**src/rtl/digit_pkg.sv**
```systemverilog
// Shared types and helpers for the radix digit splitter: FSM state encoding,
// the blank digit code and a constant power function for parameter checks.
package digit_pkg;

    typedef enum logic [1:0] {
        IDLE,
        DIVIDE,
        DONE
    } state_t;

    localparam logic [3:0] BLANK_CODE = 4'hF;

    function automatic longint pow_radix(input int radix, input int digits);
        longint acc = 1;
        for (int i = 0; i < digits; i++) begin
            acc = acc * radix;
        end
        return acc;
    endfunction

endpackage

```
**src/rtl/const_divmod.sv**
```systemverilog
// Combinational quotient/remainder by a constant radix; one digit step of the
// splitter, reused every clock on the work register.
module const_divmod #(
    parameter int WIDTH = 13,
    parameter int RADIX = 10
) (
    input  logic [WIDTH-1:0]          dividend,
    output logic [WIDTH-1:0]          quotient,
    output logic [$clog2(RADIX)-1:0]  remainder
);

    assign quotient  = dividend / WIDTH'(RADIX);
    assign remainder = $clog2(RADIX)'(dividend % WIDTH'(RADIX));

endmodule

```
**src/rtl/radix_digit_splitter.sv**
```systemverilog
// Sequential binary-to-digit converter: one base-RADIX digit per clock, with
// start/done handshake, overflow saturation and optional leading-zero blanking.
module radix_digit_splitter
    import digit_pkg::*;
#(
    parameter int WIDTH         = 13,
    parameter int RADIX         = 10,
    parameter int DIGITS        = 4,
    parameter int DIGIT_W       = 4,
    parameter bit BLANK_LEADING = 1'b0
) (
    input  logic                        clk,
    input  logic                        rst_n,
    input  logic                        Start,
    input  logic [WIDTH-1:0]            Input,
    output logic                        Busy,
    output logic                        Done,
    output logic [DIGITS*DIGIT_W-1:0]   Digits,
    output logic                        Overflow
);

    localparam int REM_W = $clog2(RADIX);
    localparam int CNT_W = (DIGITS > 1) ? $clog2(DIGITS) : 1;
    localparam int DW    = DIGITS * DIGIT_W;

    if (RADIX < 2 || RADIX > 16) begin : g_bad_radix
        $error("RADIX must be in 2..16");
    end
    if (DIGIT_W < REM_W) begin : g_bad_digit_w
        $error("DIGIT_W too narrow for RADIX");
    end
    if (BLANK_LEADING && RADIX > 15) begin : g_bad_blank
        $error("BLANK_LEADING needs RADIX <= 15 so the blank code is not a digit");
    end
    if (DIGITS < 1 || pow_radix(RADIX, DIGITS) > (longint'(1) << 62)) begin : g_bad_digits
        $error("RADIX**DIGITS out of range");
    end

    state_t            state, next_state;
    logic [WIDTH-1:0]  work, quotient;
    logic [REM_W-1:0]  remainder;
    logic [CNT_W-1:0]  count;
    logic [DW-1:0]     scratch, staged, shown, saturated;
    logic              accept, last_step, seen;

    const_divmod #(
        .WIDTH (WIDTH),
        .RADIX (RADIX)
    ) u_divmod (
        .dividend  (work),
        .quotient  (quotient),
        .remainder (remainder)
    );

    // A request is only taken when no conversion is running; DONE counts as free.
    assign accept    = Start && (state != DIVIDE);
    assign last_step = (state == DIVIDE) && (count == CNT_W'(DIGITS - 1));
    assign saturated = {DIGITS{DIGIT_W'(RADIX - 1)}};

    // NOTE: sequential state uses non-blocking assignments so every flop samples pre-edge values.
    always_ff @(posedge clk or negedge rst_n) begin
        if (!rst_n) begin
            state <= IDLE;
        end else begin
            state <= next_state;
        end
    end

    // NOTE: every always_comb output gets a default first, otherwise a latch is inferred.
    always_comb begin
        next_state = state;
        case (state)
            IDLE:    if (Start) next_state = DIVIDE;
            DIVIDE:  if (last_step) next_state = DONE;
            DONE:    next_state = Start ? DIVIDE : IDLE;
            default: next_state = IDLE;
        endcase
    end

    always_comb begin
        Busy = (state == DIVIDE);
        Done = (state == DONE);
    end

    // Scratch with this step's remainder merged in, so the final digit is committed directly.
    always_comb begin
        staged = scratch;
        staged[int'(count) * DIGIT_W +: DIGIT_W] = DIGIT_W'(remainder);
    end

    // Blank zeros above the most significant nonzero digit; digit 0 always shows.
    always_comb begin
        shown = staged;
        seen  = 1'b0;
        for (int k = DIGITS - 1; k >= 1; k--) begin
            if (!seen && staged[k * DIGIT_W +: DIGIT_W] == '0) begin
                if (BLANK_LEADING) shown[k * DIGIT_W +: DIGIT_W] = DIGIT_W'(BLANK_CODE);
            end else begin
                seen = 1'b1;
            end
        end
    end

    always_ff @(posedge clk or negedge rst_n) begin
        if (!rst_n) begin
            work     <= '0;
            count    <= '0;
            scratch  <= '0;
            Digits   <= '0;
            Overflow <= 1'b0;
        end else if (accept) begin
            work  <= Input;
            count <= '0;
        end else if (state == DIVIDE) begin
            work    <= quotient;
            scratch <= staged;
            if (last_step) begin
                Overflow <= (quotient != '0);
                Digits   <= (quotient != '0) ? saturated : shown;
            end else begin
                count <= count + 1'b1;
            end
        end
    end

endmodule
```
**config.mk**
```make
export PLATFORM = asap7
export DESIGN_NAME = radix_digit_splitter
export DESIGN_NICKNAME = d
export VERILOG_FILES = /design/src/rtl/digit_pkg.sv /design/src/rtl/const_divmod.sv /design/src/rtl/radix_digit_splitter.sv
export SDC_FILE = /design/constraint.sdc
export NUM_CORES = 1
export LEC_CHECK = 0
export BUFFER_PORTS_ARGS = -buffer_cell BUFx2_ASAP7_75t_R
export CORE_MARGIN = 1.2
export CORE_UTILIZATION = 67
export CORNER = TC
export CTS_BUF_LIST = BUFx4_ASAP7_75t_R BUFx8_ASAP7_75t_R
export DETAILED_ROUTE_END_ITERATION = 7
export GPL_TIMING_DRIVEN = 0
export PLACE_DENSITY = 0.93
export SETUP_SLACK_MARGIN = 5.0
export SYNTH_ARGS = -nofsm -noshare
export SYNTH_HDL_FRONTEND = slang
export SYNTH_HIERARCHICAL = 1
export SYNTH_MINIMUM_KEEP_SIZE = 0
export SYNTH_SLANG_ARGS = --single-unit
```
**constraint.sdc**
```tcl
# times in ps, capacitances in fF
create_clock -name clk -period 1790 [get_ports clk]
set_input_delay 179 -clock clk [delete_from_list [all_inputs] [get_ports clk]]
set_output_delay 179 -clock clk [all_outputs]
set_load 2 [all_outputs]
```
### Word level (Yosys, flattened, before mapping)

Index checks and enable logic that the tools add are counted.

| storage, ports and cells | value |
|---|---|
| flip-flop bits (word level) | 50 |
| input bits | 16 |

| cells by class | value |
|---|---|
| $add $sub $neg | 2 |
| div/mod/pow operators | 2 |
| eq/ne operators | 7 |
| shifts and indexed selects | 2 |
| muxes and demuxes | 11 |
| bitwise logic cells | 1 |
| reductions and logical operators | 9 |

Operators with widths:

| cell | count |
|---|---|
| negation 4 -> 33 bit | 1 |
| variable shift 4 x 33 -> 16 bit, first input constant | 1 |
| variable part select 4 x 33 -> 16 bit | 1 |
| two-way mux 13 bit | 2 |
| bitwise mux 16 bit | 1 |
| two-way mux 16 bit | 1 |
| divider 13 x 4 -> 13 bit, second input constant | 1 |
| remainder unit 13 x 4 -> 13 bit, second input constant | 1 |
| nonzero test 13 bit | 1 |
| two-way mux 2 bit | 5 |
| one-hot mux 2 bit (3 select lines) | 1 |
| AND reduction 2 bit | 3 |
| equality test 2 bit, second input constant | 2 |
| != test 2 x 1 -> 1 bit, second input constant | 2 |
| != test 2 bit, second input constant | 2 |
| AND reduction 3 bit | 1 |
| adder 2 x 1 -> 2 bit, second input constant | 1 |
| equality test 2 x 1 -> 1 bit, second input constant | 1 |
| logical AND 1 bit | 2 |
| logical NOT 2 bit | 1 |
| nonzero test 2 bit | 1 |
| two-way mux 1 bit | 1 |
| NOT 1 bit | 1 |

### Longest topological paths before layout

Gate-level depths: netlist (run 1).

| depth | value |
|---|---|
| word-level depth | 5 |
| mapped depth | 18 |

### Hierarchy

The synthesis (run 1) kept the hierarchy.

Modules (own cells, without submodules):

| module | times used | cells each | area an instance (um^2) | sequential area each (um^2) |
|---|---|---|---|---|
| radix_digit_splitter | 1 | 229 | 34.307 | 17.438 |
| const_divmod | 1 | 232 | 24.626 | 0.000 |

### Least setup slack after synthesis (run 1)

Ideal clock, no wire load.

| timing | value |
|---|---|
| path type | flip-flop to flip-flop |
| start | register work[8] |
| end | register Digits[6] |
| library setup time | 28.4 ps |
| arrival time | 572.0 ps |
| data required time | 1,761.6 ps |
| slack | 1,189.7 ps |
| cell stages (with the launch flop) | 17 |
| period minus slack after synthesis | 600.3 ps |
| path through | DFFASRHQNx1 > INVx1 > NOR2x2 > AND3x1 > OA21x2 > OR3x1 > AND5x1 > AO221x1 > OR4x2 > AND2x2 > AND2x2 > OA31x2 > AO22x1 > OR2x4 > OR4x2 > BUFx6f > OAI22x1 |

RTL lines:

| element | line | source |
|---|---|---|
| start, declared | radix_digit_splitter.sv:40 | `logic [WIDTH-1:0] work, quotient;` |
| start signal, assigned | radix_digit_splitter.sv:112 | `work <= Input;` |
| start signal, assigned | radix_digit_splitter.sv:115 | `work <= quotient;` |
| divider 13 x 4 -> 13 bit | const_divmod.sv:12 | `assign quotient = dividend / WIDTH'(RADIX);` |
| via quotient[0] | radix_digit_splitter.sv:40 |  |
| nonzero test 13 bit | radix_digit_splitter.sv:119 | `Digits <= (quotient != '0) ? saturated : shown;` |
| two-way mux 16 bit | radix_digit_splitter.sv:119 |  |
| end signal, assigned | radix_digit_splitter.sv:119 |  |
| end, declared | radix_digit_splitter.sv:18 | `output logic [DIGITS*DIGIT_W-1:0] Digits,` |

The timed path passes the listed nets, and every way through them passes these cells.
A chain may end at the register's enable or synchronous reset.

### Worst setup path in the final report (run 1)

| timing | value |
|---|---|
| start | register work[7] |
| end | register Digits[1] |

The elaborated chain is that of the path after synthesis.

==> summary.txt, run 1 <==
status: finished clean
RSZ-0062 raised after global routing: no
Synth area leaders: DFFASRHQNx1, OA21x2, AO221x1, INVx1, AND3x1
Fmax achieved: 1510 MHz
CP Class: reg2reg
share of layout cells above drive strength 1: 0.341
Final HPWL DP: 947 um
Main synth FF type: DFFASRHQNx1
Worst Path Arrival: 701 ps
part of the cycle the worst path needs: 0.369
Worst-Skew Late Latency: 57 ps
PortBufs: 33
Seq/Total Area, Yosys: 0.296
worst-case clock buffer depth: 2
H-tree Lvls: 2
Netlist Area Pre-Place: 58.9 um2
core region area: 85.3 um2
Vias: 4875
post-synthesis adder-cell area fraction: 0.00891
GRT Util Overall: 0.112
total die area: 139 um2
Starting Density: 0.691
total CTS buffers: 5
Worst Hold Class: reg2reg
Synth Instances: 461
# nets final: 564
routed vias/inst: 7.90
simple-gate share of the synthesized area: 0.262
ant diodes: 0
drt first pass iters: 4
crit end category: flip-flop
Die Span Y: 11.8 um
Unique masters post-synth: 46
startpoint types: flip-flop
top cell types by occurrence after synthesis: INVx1, DFFASRHQNx1, OA21x2
Compound-Gate Fraction of Synth Area: 0.315
minimum clock period: 661 ps
Final Hold Vio Count: 0
# IOs: 35
# DRC: 0
gr ovfl total: 0
final setup vio count: 0
CTS tree: done
slew margin rel.: 0.342
# resized after CTS: 0
Placer Congestion: 0.597
die width: 11.8 um
Synth Warn #: 33
P&R area growth vs syn: 12.7%
post-route ant nets: 0
Iter 0 DRT Violations: 138
Yosys top cell area share: 0.296
largest net degree at the start of global routing: 47
Async SR Flop Fraction: 1.00
leading area contributor after synthesis: DFFASRHQNx1
# hold bufs at CTS: 0
first-pass GRT wire length: 2.07 mm
Worst-Margin Slew: 211 ps
CTS sink cnt: 46
CTS root buf: BUFx4
Critical Path RT: 1830 ps
XOR/XNOR Fraction of Synth Area: 0.0141
Final Slew Violations: 0
Avg WL per Cell: 2.04 um
FF+latch count, synth: 46
main combinational cell family by area after synthesis: compound AO/OA/AOI/OAI gates
Cell Rows: 34
vias in the first global route: 4369
Max Cap Violations: 0
# Post-CTS Setup Buffers: 0
setup TNS: 0 ps
Clock Skews: 3.24 ps
syn avg cell area: 0.128 um2
drt total wl: 1.26 mm
crit-path max FO: 10
most common cell in the netlist: INVx1
clock-pin slew on the worst setup and hold paths: 25 ps
-- per-layer routing --
layer | global-route usage | wire (um) | part of all wire | vias up
M1 | - | - | - | 1821
M4 | 0.0244 | 176 | 0.14 | 33
M6 | 0 | 0 | 0 | 0
M2 | 0.261 | 404 | 0.32 | 2574
M3 | 0.237 | 654 | 0.52 | 447
M5 | 0.0192 | 24 | 0.019 | 0
M7 | 0 | 0 | 0 | -
-- layout make-up --
| class | count | area, um2 |
|---|---|---|
| plain buffers | 40 | 3.41 |
| multi-input cells | 314 | 35.4 |
| well taps | 68 | 1.98 |
| clock buffers | 8 | 1.04 |
| repair buffers | 33 | 2.41 |
| inverters | 59 | 2.64 |
| fillers | 428 | 18.9 |
| flip-flops and latches | 46 | 17.4 |
| tie cells | 49 | 2.14 |
-- sequential cells by signal (all words and copies together) (netlist names) --
register / count
Overflow: 1
count: 2
work: 13
scratch: 12
Digits: 16
state: 2
-- cells by family after synthesis --
group / count (synthesis)
XOR/XNOR: 5
buffers and inverters: 99
adder cells (fa/ha/maj): 4
other: 2
flip-flops: 46
AND/OR/NAND/NOR: 161
AO/OA/AOI/OAI: 144
-- layout by cell type, fill, tap and decap left out, types with 4 or more instances in the layout --
cell and instances:
BUFx2 61, AND3x1 27, OR5x1 11, AND2x2 19, NAND2x1 14, OR2x2 8
AO221x1 20, AO21x1 27, DFFASRHQNx1 46, MAJx2 4, AND5x1 10, BUFx3 6
OA21x2 33, OA211x2 8, OA22x2 9, OR3x1 17, OAI22x1 10, AND4x1 8
BUFx6f 5, AOI211x1 6, INVx1 56, BUFx4 5, OR4x1 21, OAI21x1 5
AO211x2 5, NOR2x1 19, AOI21x1 6, TIEHIx1 46
-- critical path: stages, from the launching register on --
cell and delay (ps):
DFFASRHQNx1 68, INVx1 31, BUFx2 41, AND3x1 32
AO21x1 22, AOI211x1 42, AOI21x1 44, AO32x1 42
AOI211x1 43, AND2x4 37, BUFx6f 22, OA21x2 19
OA31x2 23, AO22x1 31, OR2x4 35, OR4x2 54
BUFx6f 30, OAI22x1 17
-- metrics by stage --
stage,cell area (um2),worst slack (ps),util,instances,hold slack (ps)
floorplan,61.0,1190,-,508,53.9
global placement,65.4,1145,0.767,609,56.4
detailed placement,65.4,1134,0.767,609,57.2
CTS,66.4,1134,0.779,617,56.4
global route,66.4,1107,0.779,617,57.5
finish,66.4,1129,0.779,617,56.5
-- path summary, 6_finish.rpt --
check	from	to	slack, ps	cells after the start
max in group asynchronous	rst_n	scratch[6]	1589	1
min	Digits[2]	Digits[2]	57	1
max	work[7]	Digits[1]	1129	17
max reg2reg	work[7]	Digits[1]	1129	17
min in group asynchronous	rst_n	Digits[15]	154	1
min reg2reg	Digits[2]	Digits[2]	57	1
Power of run 1 is left out: the tool's default activity adds up to more than one toggle a clock period on the data nets, which glitch-free logic cannot reach.
==> inputs of run 2 (changes only) <==
--- a/config.mk
+++ b/config.mk
@@ -7,12 +7,12 @@
 export LEC_CHECK = 0
 export BUFFER_PORTS_ARGS = -buffer_cell BUFx2_ASAP7_75t_R
 export CORE_MARGIN = 1.2
-export CORE_UTILIZATION = 67
+export CORE_UTILIZATION = 62
 export CORNER = TC
 export CTS_BUF_LIST = BUFx4_ASAP7_75t_R BUFx8_ASAP7_75t_R
 export DETAILED_ROUTE_END_ITERATION = 7
 export GPL_TIMING_DRIVEN = 0
-export PLACE_DENSITY = 0.93
+export PLACE_DENSITY = 0.88
 export SETUP_SLACK_MARGIN = 5.0
 export SYNTH_ARGS = -nofsm -noshare
 export SYNTH_HDL_FRONTEND = slang
==> constraint.sdc (replaced) <==
# times in ps, capacitances in fF
create_clock -name clk -period 680 [get_ports clk]
set_input_delay 68 -clock clk [delete_from_list [all_inputs] [get_ports clk]]
set_output_delay 68 -clock clk [all_outputs]
set_load 2 [all_outputs]
==> summary.txt, run 2 (same netlist as run 1, synthesis figures left out) <==
GRT Util Overall: 0.0987 (-0.0133)
CP Class: reg2reg
Fmax achieved: 1530 MHz (+1.0%)
ant diodes: 0 (unchanged)
Worst-Margin Slew: 210 ps (-0.830 ps)
CP max-delay cell: DFFASRHQNx1
minimum clock period: 654 ps (-6.54 ps)
Avg WL per Cell: 1.96 um (-3.9%)
M3 wire length: 616 um (-5.8%)
slowest stage delay, CP: 66 ps (-2 ps)
Clock Skews: 3.30 ps (+0.0651 ps)
dpl cells: 611 (+0.33%)
setup ws final: 25.7 ps (-1103 ps)
status: finished clean
drt total wl: 1.21 mm (-3.6%)
# nets final: 564 (unchanged)
final setup vio count: 0 (unchanged)
routed vias/inst: 7.82 (-1.1%)
# DRC: 0 (unchanged)
# resized after CTS: 0 (unchanged)
Worst Path Arrival: 694 ps (-7 ps)
core region area: 91.3 um2 (+7.1%)
number of flip-flops in the largest register: 16 (unchanged)
CTS tree: done
share of layout cells above drive strength 1: 0.341 (unchanged)
worst-case clock buffer depth: 2 (unchanged)
slew margin rel.: 0.344 (+0.00259)
clock-pin slew on the worst setup and hold paths: 25 ps (about the same)
WL M4: 148 um (-16%)
M2 Wirelength: 434 um (+7.4%)
Starting Density: 0.645 (-0.0460)
Final HPWL DP: 932 um (-1.5%)
CTS sink cnt: 46 (unchanged)
first-pass GRT wire length: 1.99 mm (-3.7%)
RSZ-0062 raised after global routing: no
# Post-CTS Setup Buffers: 0 (unchanged)
Critical Path RT: 719 ps (-1111 ps)
gr ovfl total: 0 (unchanged)
# hold bufs at CTS: 0 (unchanged)
DP Worst Slack: 27.8 ps (-1106 ps)
Placer Congestion: 0.584 (-2.2%)
post-route ant nets: 0 (unchanged)
Iter 0 DRT Violations: 119 (-14%)
part of the cycle the worst path needs: 0.962 (+0.593)
total die area: 148 um2 (+6.4%)
vias in the first global route: 4188 (-4.1%)
CTS root buf: BUFx4
setup TNS: 0 ps (unchanged)
P&R area growth vs syn: 12.4%
die width: 12.1 um (+3.1%)
Worst-Skew Late Latency: 57 ps (about the same)
Final Slew Violations: 0 (unchanged)
Cell Rows: 35 (+2.9%)
CP cell instances: INVx1, BUFx2, AND3x1, AO21x1, AOI211x1, AOI21x1, AO32x1, AOI211x1, AND2x4, BUFx6f, OA21x2, OA31x2, AO22x1, OR2x4, OR4x2, BUFx6f, OAI22x1
Most flops, register: Digits
Vias: 4839 (-0.74%)
startpoint types: flip-flop
most frequent cells in the layout: BUFx2, INVx1, DFFASRHQNx1, TIEHIx1, OA21x2
Worst Hold Class: in2async
drt first pass iters: 4 (unchanged)
most common cell after layout, fill and taps aside: BUFx2
crit-path max FO: 10 (unchanged)
Final Hold Vio Count: 0 (unchanged)
Max Cap Violations: 0 (unchanged)
Die Span Y: 12.1 um (+3.1%)
PortBufs: 33 (unchanged)
H-tree Lvls: 2 (unchanged)
crit end category: flip-flop
largest registers: Digits (16), work (13), scratch (12)
largest net degree at the start of global routing: 47 (unchanged)
total CTS buffers: 5 (unchanged)
# IOs: 35 (unchanged)
Final Non-Filler Cells: 619 (+0.32%)
Final Util: 0.725 (-0.0539)
==> run 2: path summary, 6_finish.rpt <==
check / slack [ps] / endpoint / depth (start not counted) / start
setup / recovery: 26 / Digits[1] / 17 / work[7]
hold / removal: 40 / Digits[7] / 1 / rst_n
setup reg to reg: 26 / Digits[1] / 17 / work[7]
hold reg to reg: 55 / scratch[5] / 1 / scratch[5]
max in group asynchronous: 590 / Digits[6] / 1 / rst_n
min in group clk: 47 / work[11] / 3 / Input[11]
==> run 2: final cells by class <==
class,instances,area (um2)
Clock inverter,1,0.0729
Multi-Input combinational cell,314,35.4
Inverter,59,2.64
Timing Repair Buffer,33,2.41
Clock buffer,7,0.714
Tap cell,70,2.04
Buffer,40,3.41
Sequential cell,46,17.4
Tie cell,49,2.14
Fill cell,491,25.1
==> run 2: worst max-delay path: cells and delay by family, from the launching register on <==
kind | cells | cell delay [ps]
flip-flops | 1 | 66
buffers and inverters | 4 | 124
AO/OA/AOI/OAI | 9 | 281
AND/OR/NAND/NOR | 4 | 158
==> run 2: per-stage QoR <==
stage / instance area (um2) / hold WS (ps)
2_1_floorplan: 61.0 / 46.8
3_3_place_gp: 65.4 / 56.5
3_5_place_dp: 65.4 / 56.7
4_1_cts: 66.2 / 47.5
5_1_grt: 66.2 / 45.7
6_report: 66.2 / 40.2
==> run 2: layer usage <==
layer,global-route usage,vias to the layer above,share of wire
M1,-,1822,-
M2,0.244,2606,0.36
M3,0.206,389,0.51
M4,0.0131,22,0.12
M5,0.0135,0,0.012
M6,0,0,0
M7,0,-,0
Power of run 2 is left out for the same reason.
